==> config.mk <==
export PLATFORM = asap7
export DESIGN_NAME = hazard_ctrl
export DESIGN_NICKNAME = d
export VERILOG_FILES = /design/src/rtl/hazard_pkg.sv /design/src/rtl/reg_scoreboard.sv /design/src/rtl/hazard_ctrl.sv
export SDC_FILE = /design/constraint.sdc
export NUM_CORES = 1
export LEC_CHECK = 0
export BUFFER_PORTS_ARGS = -buffer_cell BUFx2_ASAP7_75t_R
export CORE_MARGIN = 1
export CORE_UTILIZATION = 40
export CORNER = TC
export CTS_CLUSTER_DIAMETER = 50
export CTS_CLUSTER_SIZE = 20
export DETAILED_ROUTE_END_ITERATION = 6
export GPL_ROUTABILITY_DRIVEN = 0
export PLACE_DENSITY = 0.67
export SLEW_MARGIN = 10
export SYNTH_ARGS = -nofsm -noshare
export SYNTH_HDL_FRONTEND = slang
export SYNTH_SLANG_ARGS = --single-unit
==> constraint.sdc <==
# times in ps, capacitances in fF
create_clock -name clk -period 470 [get_ports clk]
set_clock_uncertainty 5 [all_clocks]
set_input_delay 94 -clock clk [delete_from_list [all_inputs] [get_ports clk]]
set_output_delay 94 -clock clk [all_outputs]
set_load 0.5 [all_outputs]
==> src/rtl/hazard_pkg.sv <==
// Shared opcode encodings, FSM state type and opcode classification for the
// pipeline interlock controller.
package hazard_pkg;

  localparam logic [3:0] OpNop   = 4'h0;
  localparam logic [3:0] OpAdd   = 4'h1;
  localparam logic [3:0] OpSub   = 4'h2;
  localparam logic [3:0] OpAnd   = 4'h3;
  localparam logic [3:0] OpOr    = 4'h4;
  localparam logic [3:0] OpXor   = 4'h5;
  localparam logic [3:0] OpNot   = 4'h6;
  localparam logic [3:0] OpMov   = 4'h7;
  localparam logic [3:0] OpLoad  = 4'h8;
  localparam logic [3:0] OpStore = 4'h9;
  localparam logic [3:0] OpHalt  = 4'hF;

  typedef enum logic [1:0] {StRun, StDrain, StHalted} state_e;

  typedef struct packed {
    logic reads_a;
    logic reads_b;
    logic writes;
    logic is_halt;
  } op_class_t;

  // Undefined encodings fall through to the all-zero (NOP) class.
  function automatic op_class_t op_class(input logic [3:0] op);
    op_class_t c;
    c = '0;
    case (op)
      OpAdd, OpSub, OpAnd, OpOr, OpXor: begin
        c.reads_a = 1'b1;
        c.reads_b = 1'b1;
        c.writes  = 1'b1;
      end
      OpNot, OpMov: begin
        c.reads_a = 1'b1;
        c.writes  = 1'b1;
      end
      OpLoad:  c.writes  = 1'b1;
      OpStore: c.reads_a = 1'b1;
      OpHalt:  c.is_halt = 1'b1;
      default: c = '0;
    endcase
    return c;
  endfunction

endpackage

==> src/rtl/reg_scoreboard.sv <==
// Per-register in-flight write counters with busy/full status.
module reg_scoreboard
  import hazard_pkg::*;
#(
  parameter int unsigned NREG  = 8,
  parameter int unsigned CNTW  = 3,
  parameter int unsigned RegAw = $clog2(NREG)
) (
  input  logic             clk,
  input  logic             reset,
  input  logic             inc_en_i,
  input  logic [RegAw-1:0] inc_reg_i,
  input  logic             dec_en_i,
  input  logic [RegAw-1:0] dec_reg_i,
  output logic [NREG-1:0]  busy_o,
  output logic [NREG-1:0]  full_o,
  output logic             all_idle_o
);

  logic [CNTW-1:0] cnt_q [NREG];
  logic [CNTW-1:0] cnt_d [NREG];

  always_comb begin
    for (int unsigned r = 0; r < NREG; r++) begin
      logic inc_hit;
      logic dec_hit;
      inc_hit  = inc_en_i && (inc_reg_i == RegAw'(r));
      dec_hit  = dec_en_i && (dec_reg_i == RegAw'(r));
      cnt_d[r] = cnt_q[r];
      // Simultaneous issue and write-back cancel; a stray write-back never underflows.
      if (inc_hit && !dec_hit && (cnt_q[r] != '1)) begin
        cnt_d[r] = cnt_q[r] + 1'b1;
      end else if (dec_hit && !inc_hit && (cnt_q[r] != '0)) begin
        cnt_d[r] = cnt_q[r] - 1'b1;
      end
    end
  end

  always_comb begin
    busy_o = '0;
    full_o = '0;
    for (int unsigned r = 0; r < NREG; r++) begin
      busy_o[r] = (cnt_q[r] != '0);
      full_o[r] = (cnt_q[r] == '1);
    end
    all_idle_o = ~|busy_o;
  end

  always_ff @(posedge clk) begin
    if (reset) begin
      for (int unsigned r = 0; r < NREG; r++) begin
        cnt_q[r] <= '0;
      end
    end else begin
      for (int unsigned r = 0; r < NREG; r++) begin
        cnt_q[r] <= cnt_d[r];
      end
    end
  end

endmodule

==> src/rtl/hazard_ctrl.sv <==
// Scoreboard interlock: stalls IF/ID and injects bubbles on RAW/WAW hazards,
// drains and parks the pipeline on HALT, and counts stall cycles.
module hazard_ctrl
  import hazard_pkg::*;
#(
  parameter int unsigned NREG  = 8,
  parameter int unsigned CNTW  = 3,
  parameter int unsigned PERFW = 8
) (
  input  logic             clk,
  input  logic             reset,
  input  logic             idValid,
  input  logic [3:0]       idOpcode,
  input  logic [2:0]       idOpA,
  input  logic [2:0]       idOpB,
  input  logic [2:0]       idDest,
  input  logic             wbEn,
  input  logic [2:0]       wbReg,
  output logic             stall,
  output logic             bubble,
  output logic             halted,
  output logic [PERFW-1:0] stallCount
);

  state_e           state_q, state_d;
  logic             halted_q, halted_d;
  logic [PERFW-1:0] stall_cnt_q, stall_cnt_d;

  op_class_t       cls;
  logic [NREG-1:0] busy;
  logic [NREG-1:0] full;
  logic            all_idle;
  logic            hz;
  logic            run;
  logic            issue;

  reg_scoreboard #(
    .NREG (NREG),
    .CNTW (CNTW),
    .RegAw(3)
  ) u_scoreboard (
    .clk       (clk),
    .reset     (reset),
    .inc_en_i  (issue & cls.writes),
    .inc_reg_i (idDest),
    .dec_en_i  (wbEn),
    .dec_reg_i (wbReg),
    .busy_o    (busy),
    .full_o    (full),
    .all_idle_o(all_idle)
  );

  always_comb begin
    cls = op_class(idOpcode);
    // Busy includes registers retiring this cycle: no forwarding path exists.
    hz  = (cls.reads_a & busy[idOpA]) | (cls.reads_b & busy[idOpB]) |
          (cls.writes & busy[idDest]) | (cls.writes & full[idDest]);
    run    = (state_q == StRun);
    stall  = !reset && (run ? (idValid && hz) : 1'b1);
    bubble = stall;
    issue  = !reset && run && idValid && !hz;
    halted = !reset && halted_q;
  end

  always_comb begin
    state_d = state_q;
    unique case (state_q)
      StRun:    if (issue && cls.is_halt) state_d = StDrain;
      StDrain:  if (all_idle) state_d = StHalted;
      StHalted: state_d = StHalted;
      default:  state_d = StRun;
    endcase
    halted_d    = (state_d == StHalted);
    stall_cnt_d = stall_cnt_q;
    if (stall && (stall_cnt_q != '1)) begin
      stall_cnt_d = stall_cnt_q + 1'b1;
    end
  end

  always_ff @(posedge clk) begin
    if (reset) begin
      state_q     <= StRun;
      halted_q    <= 1'b0;
      stall_cnt_q <= '0;
    end else begin
      state_q     <= state_d;
      halted_q    <= halted_d;
      stall_cnt_q <= stall_cnt_d;
    end
  end

  assign stallCount = stall_cnt_q;

endmodule

==> impl_metrics.json, run 1 <==
{
  "wl_per_cell_um": 1.80,
  "fin_nets": 358,
  "first_iter_violations": 42,
  "power_frac_comb_pct": 19.2,
  "antenna_left": 0,
  "crit_required_ps": 371,
  "fill_cells": 502,
  "die-area_um2": 135,
  "fmax_mhz": 2250,
  "fin_crit_ps": 444,
  "cts_hold_buf": 0,
  "rsz0062_at_grt": "false",
  "port_buffers": 30,
  "grt_pass1_wl_mm": 1.20,
  "post_cts_resize_count": 0,
  "p_sw_share_pct": 28.5,
  "crit_arrival_ps": 345,
  "ys_ff_latch": 34,
  "rows": 35,
  "power.switching_mw": 0.0519,
  "crit_chain": "AND3x1 > AOI211x1 > OA31x2 > AND2x2 > OA21x2 > OA21x2 > BUFx2",
  "p_leak_nw": 35.8,
  "worst_pin_slew_ps": 98.8,
  "multi_input_comb_area_um2": 23.1,
  "clkSinkCount": 34,
  "drive_above_1_share_pct": 26.0,
  "layout_common_cells": "INVx1 (49), BUFx2 (35), DFFHQNx1 (34)",
  "irDropWorstVdd_uv": 1250,
  "grt-ovfl-total": 0,
  "syn-num-nets": 335,
  "synth_area_per_cell_um2": 0.117,
  "ys_types": 38,
  "m3_length_um": 351,
  "cts_tree": "built",
  "cts_buffers": 5,
  "drt_wl_total_um": 733,
  "pwr_density_cell_nw_per_um2": 4500,
  "yosysSeqAreaShare_pct": 26.9,
  "final_cells": 408,
  "post-place-ws_ps": 36.7,
  "firstDrtPassIters": 4,
  "clk_pin_slew_ps": 33,
  "synth.area.top_cells": "DFFHQNx1 (27%), AND4x1 (6.1%), AND3x1 (5.9%)",
  "fin_setup_tns_ps": 0,
  "synthToLayoutAreaGrowth_pct": 9.76,
  "cts_setup_buffers": 0,
  "slew_headroom_pct": 69.1,
  "critPathBufInv": 1,
  "report.final.slew_viol_count": 0,
  "drc": 0,
  "pwr-share-seq_pct": 48.8,
  "yosysWarnings": 1,
  "dieHeight_um": 11.6,
  "synth_top_area_share_pct": 26.9,
  "die_width_um": 11.6,
  "grt_max_degree": 31,
  "clk_latency_ps": 53,
  "endpoint_kind": "primary output",
  "wl_m2_um": 296,
  "initial_utilization_pct": 40.9,
  "status": "complete, no violations",
  "syn_inst": 315,
  "clk_path_buf_depth": 2,
  "p_int_mw": 0.130,
  "utilization_pct": 44.8,
  "setup_viol": 0,
  "mostFrequentLayoutCell": "INVx1",
  "crit_type": "reg2out",
  "hold_viol": 0,
  "critPathMaxStageDelay_ps": 73,
  "worst-path-max-fanout": 9,
  "dp_hpwl_um": 565,
  "gr-usage-all-layers_pct": 6.73,
  "core_um2": 90.3,
  "syn_area_um2": 36.9,
  "timing.final.crit_share_pct": 94.6,
  "critPathSlowestCell": "DFFHQNx1",
  "p_clk_share_pct": 32.1,
  "yosysTopAreaCell": "DFFHQNx1",
  "hp-class": "reg2reg",
  "cpMostUsedCell": "OA21x2",
  "grt_pass1_vias": 2599,
  "m4WireLength_um": 65,
  "io_pins": 31,
  "start_kind": "register",
  "htree_levels": 2,
  "maxCapViolCount": 0,
  "path_delay_family": "compound AO/OA/AOI/OAI gates",
  "vias": 2858,
  "routed_via_density": 7.00,
  "cts-root-buf": "BUFx2",
  "setup_slack_ps": 25.6,
  "seqCellArea_um2": 9.91,
  "diodes": 0,
  "placed_cells": 401
}
-- stage by stage --
stage | area [um2] | hold slack, ps | total power, mW
after floorplan | 36.9 | 50.8 | 0.122
after global placement | 39.7 | 52.4 | 0.127
after detailed placement | 39.7 | 53.2 | 0.127
after CTS | 40.5 | 52.8 | 0.182
after global routing | 40.5 | 55.1 | 0.186
final | 40.5 | 53.0 | 0.182
-- worst register-to-register path, stage delays in order (launching register included) --
cell,delay (ps)
DFFHQNx1,80
AND3x4,42
NOR3x1,18
OR5x1,46
AO32x1,37
BUFx3,29
AO21x2,48
NAND3x2,28
AND3x2,30
-- metal layers --
metal	vias up	GRT usage (%)	part of all wire, %
M1	1159	-	-
M2	1533	15.9	40
M3	145	13.1	48
M4	21	2.01	8.9
M5	0	1.81	2.6
M6	0	0	0
M7	-	0	0
-- state kept, by name, indices dropped and copies added, names as in the netlist --
name,flops
u_scoreboard.cnt_q,24
stallCount,8
state_q,2
-- area by class of cell --
type	instances	area share, %
clock buffers	7	1.91
multi-input cells	213	56.9
repair buffers	33	6.05
well taps	70	5.04
inverters	51	5.58
flip-flops and latches	34	24.5
-- final timing paths --
path                              from                  endpoint  slack [ps]  depth (start not counted)
min reg2reg   u_scoreboard.cnt_q[0][8]  u_scoreboard.cnt_q[0][8]          53                          1
max reg2reg  u_scoreboard.cnt_q[0][12]             stallCount[6]          98                          8
min           u_scoreboard.cnt_q[0][8]  u_scoreboard.cnt_q[0][8]          53                          1
max           u_scoreboard.cnt_q[0][7]                     stall          26                          7
-- power by group through the flow --
| stage | clock (mW) | combinational [mW] | sequential (mW) |
|---|---|---|---|
| 6_report | 0.0584 | 0.0349 | 0.0888 |
| 5_1_grt | 0.0609 | 0.0363 | 0.0890 |
| 4_1_cts | 0.0589 | 0.0348 | 0.0888 |
| 3_5_place_dp | 0 | 0.0346 | 0.0927 |
| 3_3_place_gp | 0 | 0.0343 | 0.0927 |
| 2_1_floorplan | 0 | 0.0307 | 0.0916 |
-- cells by family after synthesis --
| family | after synthesis | share of synthesized area (%) |
|---|---|---|
| AO/OA/AOI/OAI | 61 | 21.1 |
| XOR/XNOR | 2 | 0.869 |
| buffers and inverters | 68 | 10.6 |
| flip-flops | 34 | 26.9 |
| AND/OR/NAND/NOR | 150 | 40.5 |
-- synthesized netlist by cell type --
| master | number |
|---|---|
| AND2x2 | 15 |
| AND3x1 | 25 |
| AND3x2 | 3 |
| AND3x4 | 3 |
| AND4x1 | 22 |
| AND5x1 | 1 |
| AO21x1 | 14 |
| AO21x2 | 1 |
| AO221x1 | 3 |
| AO32x1 | 1 |
| AO33x2 | 1 |
| AOI211x1 | 12 |
| AOI21x1 | 7 |
| AOI221x1 | 2 |
| BUFx12f | 1 |
| BUFx2 | 10 |
| BUFx3 | 3 |
| BUFx4f | 1 |
| BUFx6f | 2 |
| DFFHQNx1 | 34 |
| INVx1 | 49 |
| INVx2 | 2 |
| NAND2x1 | 18 |
| NAND3x1 | 2 |
| NAND3x2 | 1 |
| NOR2x1 | 14 |
| NOR3x1 | 6 |
| OA211x2 | 2 |
| OA21x2 | 11 |
| OA22x2 | 2 |
| OA31x2 | 2 |
| OAI21x1 | 3 |
| OR2x2 | 3 |
| OR3x1 | 20 |
| OR4x1 | 13 |
| OR5x1 | 4 |
| XNOR2x2 | 1 |
| XOR2x2 | 1 |
Power figures use the tool's default switching activity.
==> inputs of run 2 (changes only) <==
Settings changed: HOLD_SLACK_MARGIN from default to 2.0, SYNTH_HIERARCHICAL from default to 1, SYNTH_MINIMUM_KEEP_SIZE from default to 0.
==> impl_metrics.json, run 2 <==
{
  "rsz0062_at_grt": "true",
  "fin_crit_ps": 473,
  "status": "finished, violations left",
  "grt_pass1_vias": 3211,
  "maxCapViolCount": 0,
  "wl_per_cell_um": 1.64,
  "endpoint_kind": "register",
  "post-place-ws_ps": -33.9,
  "crit_chain": "NOR2x1 > AND2x2 > OR3x1 > AO33x2 > OR3x1 > AOI21x1 > AND3x4 > AND2x4 > AND4x2 > NAND2x2 > FAx1 > INVx1 > OR4x1 > AOI21x1 > OA21x2",
  "diodes": 0,
  "dieHeight_um": 12.1,
  "mostFrequentLayoutCell": "INVx1",
  "start_kind": "register",
  "crit_type": "reg2reg",
  "io_pins": 31,
  "slew_headroom_pct": 51.1,
  "crit_arrival_ps": 511,
  "routed_via_density": 6.71,
  "power.switching_mw": 0.0505,
  "hold_viol": 0,
  "timing.final.crit_share_pct": 101,
  "p_int_mw": 0.147,
  "dpl_cell_area_um2": 48.4,
  "ys_types": 35,
  "hp-class": "reg2reg",
  "crit_required_ps": 508,
  "yosysSeqAreaShare_pct": 24.2,
  "critPathMaxStageDelay_ps": 70,
  "syn_inst": 370,
  "largest_reg_flops": 24,
  "cts_buffers": 5,
  "layout_common_cells": "INVx1 (53), BUFx3 (52), DFFHQNx1 (34)",
  "drc": 0,
  "gr-usage-all-layers_pct": 7.17,
  "critPathSlowestCell": "DFFHQNx1",
  "ys_ff_latch": 34,
  "multi_input_comb_area_um2": 27.9,
  "cts_tree": "built",
  "yosysTopAreaCell": "DFFHQNx1",
  "first_iter_violations": 87,
  "fin_area_um2": 50.4,
  "synth_area_per_cell_um2": 0.111,
  "grt_max_degree": 22,
  "p_leak_nw": 54.1,
  "port_buffers": 30,
  "die_width_um": 12.1,
  "pwr-share-seq_pct": 43.8,
  "clk_pin_slew_ps": 36,
  "synthToLayoutAreaGrowth_pct": 23.0,
  "syn-num-nets": 391,
  "syn_area_um2": 41.0,
  "fin_nets": 469,
  "yosys_most_used_dff": "DFFHQNx1",
  "fill_cells": 540,
  "core_um2": 100,
  "setup_viol": 1,
  "worst-path-max-fanout": 4,
  "report.final.slew_viol_count": 0,
  "grt-ovfl-total": 0,
  "grt_pass1_wl_mm": 1.42,
  "clk_path_buf_depth": 2,
  "p_sw_share_pct": 25.6,
  "synth.area.top_cells": "DFFHQNx1 (24%), INVx1 (6.1%), OA21x2 (6.0%)",
  "yosysWarnings": 33,
  "regMostFlops": "u_scoreboard/cnt_q",
  "rows": 37,
  "m4WireLength_um": 68,
  "synth_commonest_cells": "INVx1 (57), DFFHQNx1 (34), NAND2x1 (27), AND2x2 (25), AND3x1 (25)",
  "holdWs_ps": 50.4,
  "m3_length_um": 413,
  "worst_pin_slew_ps": 157,
  "pwr_density_cell_nw_per_um2": 3920,
  "async_flop_share_pct": 0,
  "synth.most_common_cell": "INVx1",
  "setup_slack_ps": -2.79,
  "power_frac_comb_pct": 17.4,
  "synth_top_area_share_pct": 24.2,
  "wl_m2_um": 368,
  "antenna_left": 0,
  "drt_wl_total_um": 857,
  "firstDrtPassIters": 4,
  "violations": "negative setup slack",
  "cts-root-buf": "BUFx2",
  "p_clk_share_pct": 38.9,
  "die-area_um2": 147,
  "clkSinkCount": 34,
  "utilization_pct": 50.2,
  "dp_hpwl_um": 674,
  "irDropWorstVdd_uv": 1440,
  "drive_above_1_share_pct": 43.0,
  "seqCellArea_um2": 9.91,
  "initial_utilization_pct": 40.8,
  "fmax_mhz": 2120,
  "htree_levels": 2,
  "r2r_slack_ps": -3,
  "clk_latency_ps": 54,
  "vias": 3510
}
run 2: changes by cell type after synthesis, moves of 8 or more:
cell      before  now
INVx1         49   57
AO221x1        3   13
OA211x2        2   17
AND2x2        15   25
OA21x2        11   24
AOI211x1      12    3
AND4x1        22   14
NOR2x1        14   24
OR2x2          3   12
NAND2x1       18   27
run 2: through the flow:
step                      instances  setup TNS [ps]  power [mW]
after floorplan                 370           -11.7       0.113
after global placement          507           -26.5       0.123
after detailed placement        507           -40.7       0.123
after CTS                       520           -3.95       0.197
after global routing            523           -39.6       0.202
final                           523           -2.79       0.197
run 2: cells by family after synthesis:
family,synth area share [%]
AO/OA/AOI/OAI,26.6
XOR/XNOR,2.74
adder cells (fa/ha/maj),0.498
buffers and inverters,8.40
flip-flops,24.2
AND/OR/NAND/NOR,37.5
run 2: path summary, 6_finish.rpt:
| path | cells after the start | start | endpoint |
|---|---|---|---|
| setup / recovery | 15 | u_scoreboard/cnt_q[1][0] | u_scoreboard/cnt_q[3][2] |
| hold reg to reg | 1 | stallCount[7] | stallCount[7] |
| setup reg to reg | 15 | u_scoreboard/cnt_q[1][0] | u_scoreboard/cnt_q[3][2] |
| hold / removal | 1 | stallCount[7] | stallCount[7] |
run 2: area by class of cell:
cell class	count	share of cell area, %
multi-input combinational	268	55.4
clock buffer	8	2.23
sequential	34	19.7
tap	74	4.28
timing repair buffer	80	13.1
inverter	59	5.32
run 2: power groups by stage:
stage / Sequential, mW / Clock (mW) / Combinational [mW]
after floorplan: 0.0905 / 0 / 0.0225
after global placement: 0.0904 / 0 / 0.0323
after detailed placement: 0.0904 / 0 / 0.0325
after CTS: 0.0865 / 0.0778 / 0.0332
after global routing: 0.0865 / 0.0798 / 0.0360
final: 0.0865 / 0.0768 / 0.0343
run 2: metal layers:
layer  vias to the layer above  part of all wire, %  GRT usage, %
M6                           0                    0             0
M2                        1876                   43          17.7
M7                           -                    0             0
M4                          10                  7.9          1.88
M5                           0                 0.70          1.00
M1                        1462                    -             -
M3                         162                   48          14.2
run 2: critical path, delay by kind of cell, from the launching register on:
family,cells,cell delay [ps]
and+or+nand+nor,9,252
DFF,1,70
buffers and inverters,1,19
AOI/OAI and AO/OA,4,93
adders and majority gates,1,22
run 2: repair_timing:
action                                  in CTS  in global routing
setup buffers                                5                  3
hold buffers                                 0                  0
endpoints found under the hold margin        0                  0
endpoints found under the setup margin       3                  3
pin swaps                                   11                  8
gates resized for setup                      0                  6
==> inputs of run 3 (changes only) <==
Settings changed: ABC_AREA from default to 1, PLACE_DENSITY 0.67 to 0.66, TNS_END_PERCENT from default to 5.
==> impl_metrics.json, run 3 <==
{
  "cts-root-buf": "BUFx4",
  "grt_max_degree": 29,
  "hold_viol": 0,
  "mostFrequentLayoutCell": "NAND2x1",
  "core_um2": 132,
  "async_flop_share_pct": 0,
  "largest_reg_flops": 24,
  "crit_chain": "AND2x2 > NAND2x2 > NOR2x1 > AOI21x1 > NAND2x1 > AOI21x1 > OAI21x1 > NAND3x1 > NOR2x2 > NAND2x2 > NOR2x2 > INVx2 > NOR2x2 > INVx2 > FAx1 > BUFx3 > OAI21x1 > NAND2x1 > AND2x2 > NOR2x1",
  "wl_per_cell_um": 1.48,
  "grt_pass1_vias": 3712,
  "routed_via_density": 5.90,
  "initial_utilization_pct": 41.2,
  "yosysSeqAreaShare_pct": 18.3,
  "worst-path-max-fanout": 7,
  "yosysTopAreaCell": "DFFHQNx1",
  "m4WireLength_um": 62,
  "m3_length_um": 473,
  "regMostFlops": "u_scoreboard/cnt_q",
  "hp-class": "reg2reg",
  "drc": 0,
  "syn_inst": 493,
  "pwr_density_cell_nw_per_um2": 3740,
  "wl_m2_um": 406,
  "fin_crit_ps": 449,
  "layout_common_cells": "NAND2x1 (86), INVx1 (67), NOR2x1 (57)",
  "synth_top_area_share_pct": 18.3,
  "firstDrtPassIters": 3,
  "setup_viol": 0,
  "antenna_left": 0,
  "dpl_cell_area_um2": 61.0,
  "report.final.slew_viol_count": 0,
  "drive_above_1_share_pct": 33.0,
  "irDropWorstVdd_uv": 1610,
  "critPathMaxStageDelay_ps": 66,
  "synth_commonest_cells": "NAND2x1 (90), INVx1 (72), NOR2x1 (60), AOI21x1 (54)",
  "fill_cells": 703,
  "syn_area_um2": 54.3,
  "clkSinkCount": 34,
  "htree_levels": 2,
  "first_iter_violations": 35,
  "synth.area.top_cells": "DFFHQNx1 (18%), NAND2x1 (15%), AOI21x1 (12%)",
  "slew_headroom_pct": 58.9,
  "status": "complete, no violations",
  "dp_hpwl_um": 818,
  "diodes": 0,
  "syn-num-nets": 514,
  "synth.most_common_cell": "NAND2x1",
  "yosys_most_used_dff": "DFFHQNx1",
  "timing.final.crit_share_pct": 95.5,
  "fin_area_um2": 63.2,
  "cts_buffers": 5,
  "fmax_mhz": 2230,
  "clk_latency_ps": 57,
  "drt_wl_total_um": 955,
  "fin_nets": 580,
  "vias": 3799,
  "die-area_um2": 186,
  "clk_path_buf_depth": 2,
  "cts_tree": "built",
  "endpoint_kind": "register",
  "rows": 42,
  "critPathSlowestCell": "DFFHQNx1",
  "grt_pass1_wl_mm": 1.64,
  "cpMostUsedCell": "NOR2x2",
  "io_pins": 31,
  "p_leak_nw": 62.6,
  "p_total_mw": 0.236,
  "worst_pin_slew_ps": 132,
  "die_width_um": 13.6,
  "synthToLayoutAreaGrowth_pct": 16.6,
  "gr-usage-all-layers_pct": 6.86,
  "dieHeight_um": 13.6,
  "crit_type": "reg2reg",
  "grt-ovfl-total": 0,
  "ys_ff_latch": 34,
  "maxCapViolCount": 0,
  "port_buffers": 30,
  "crit_arrival_ps": 489,
  "start_kind": "register",
  "clk_pin_slew_ps": 24,
  "yosysWarnings": 33,
  "crit_required_ps": 510,
  "ys_types": 29,
  "synth_area_per_cell_um2": 0.110
}
[run 3: changes by cell type after synthesis, moves of 14 or more]
cell / change
NOR2x2: +24
OA211x2: -17
INVx2: +14
AND4x1: -14
OR3x1: -14
OAI21x1: +25
NAND2x1: +63
INVx1: +15
OA21x2: -19
AOI21x1: +47
NAND2x2: +17
NOR2x1: +36
AND3x1: -22
[run 3: report_power, final]
part,leakage [nW],internal [mW],switching [mW]
sequential,7.50,0.0875,0.00167
combinational,53.4,0.0232,0.0382
clock,1.76,0.0531,0.0325
total,62.6,0.164,0.0725
[run 3: area by class of cell]
class / instances / area (um2) / area share [%]
multi-input cells: 362 / 39.9 / 63.0
flip-flops and latches: 34 / 9.93 / 15.7
repair buffers: 66 / 5.39 / 8.53
inverters: 90 / 4.33 / 6.85
well taps: 84 / 2.45 / 3.87
clock buffers: 8 / 1.27 / 2.01
[run 3: routing by layer]
layer	vias up	GRT usage, %	part of all wire [%]
M7	-	0	0
M6	0	0	0
M5	0	1.19	1.4
M4	13	2.01	6.5
M1	1649	-	-
M2	2033	15.7	43
M3	104	14.1	50
[run 3: final timing paths]
path	from	to	slack [ps]	depth (start not counted)
hold / removal	stallCount[7]	stallCount[7]	48	1
setup / recovery	u_scoreboard/cnt_q[1][4]	u_scoreboard/cnt_q[3][2]	21	20
setup reg to reg	u_scoreboard/cnt_q[1][4]	u_scoreboard/cnt_q[3][2]	21	20
hold reg to reg	stallCount[7]	stallCount[7]	48	1
[run 3: timing repair]
| item | in CTS | in global routing |
|---|---|---|
| resized for setup | 0 | 7 |
| hold buffers | 0 | 0 |
| setup buffers | 0 | 8 |
| endpoints found under the setup margin | 0 | 7 |
| endpoints found under the hold margin | 0 | 0 |
[run 3: metrics by stage]
stage | util [%] | std cells | setup TNS (ps) | hold slack [ps] | setup WS [ps]
global placement | 46.3 | 628 | 0 | 48.4 | 8.55
CTS | 47.3 | 636 | 0 | 48.5 | 6.45
floorplan | - | 493 | -9.72 | 46.9 | -9.72
global route | 48.0 | 644 | -0.373 | 49.1 | -0.373
detailed placement | 46.3 | 628 | -2.98 | 48.5 | -2.98
finish | 48.0 | 644 | 0 | 48.2 | 21.0
[run 3: cell families (layout without fill, tap and decap cells)]
logic type | after synthesis | count (layout) | share of synthesized area [%]
DFF | 34 | 34 | 18.3
adders and majority gates | 1 | 1 | 0.376
buffers and inverters | 97 | 164 | 9.22
AOI/OAI and AO/OA | 111 | 111 | 23.2
xor gates and xnor gates | 9 | 9 | 2.71
and+or+nand+nor | 241 | 241 | 46.2
[run 3: worst max-delay path: cells and delay by family, from the launching register on]
| family | cells | cell delay, ps |
|---|---|---|
| AO/OA/AOI/OAI | 4 | 55 |
| adder cells (fa/ha/maj) | 1 | 21 |
| buffers and inverters | 3 | 53 |
| flip-flops | 1 | 66 |
| AND/OR/NAND/NOR | 12 | 234 |
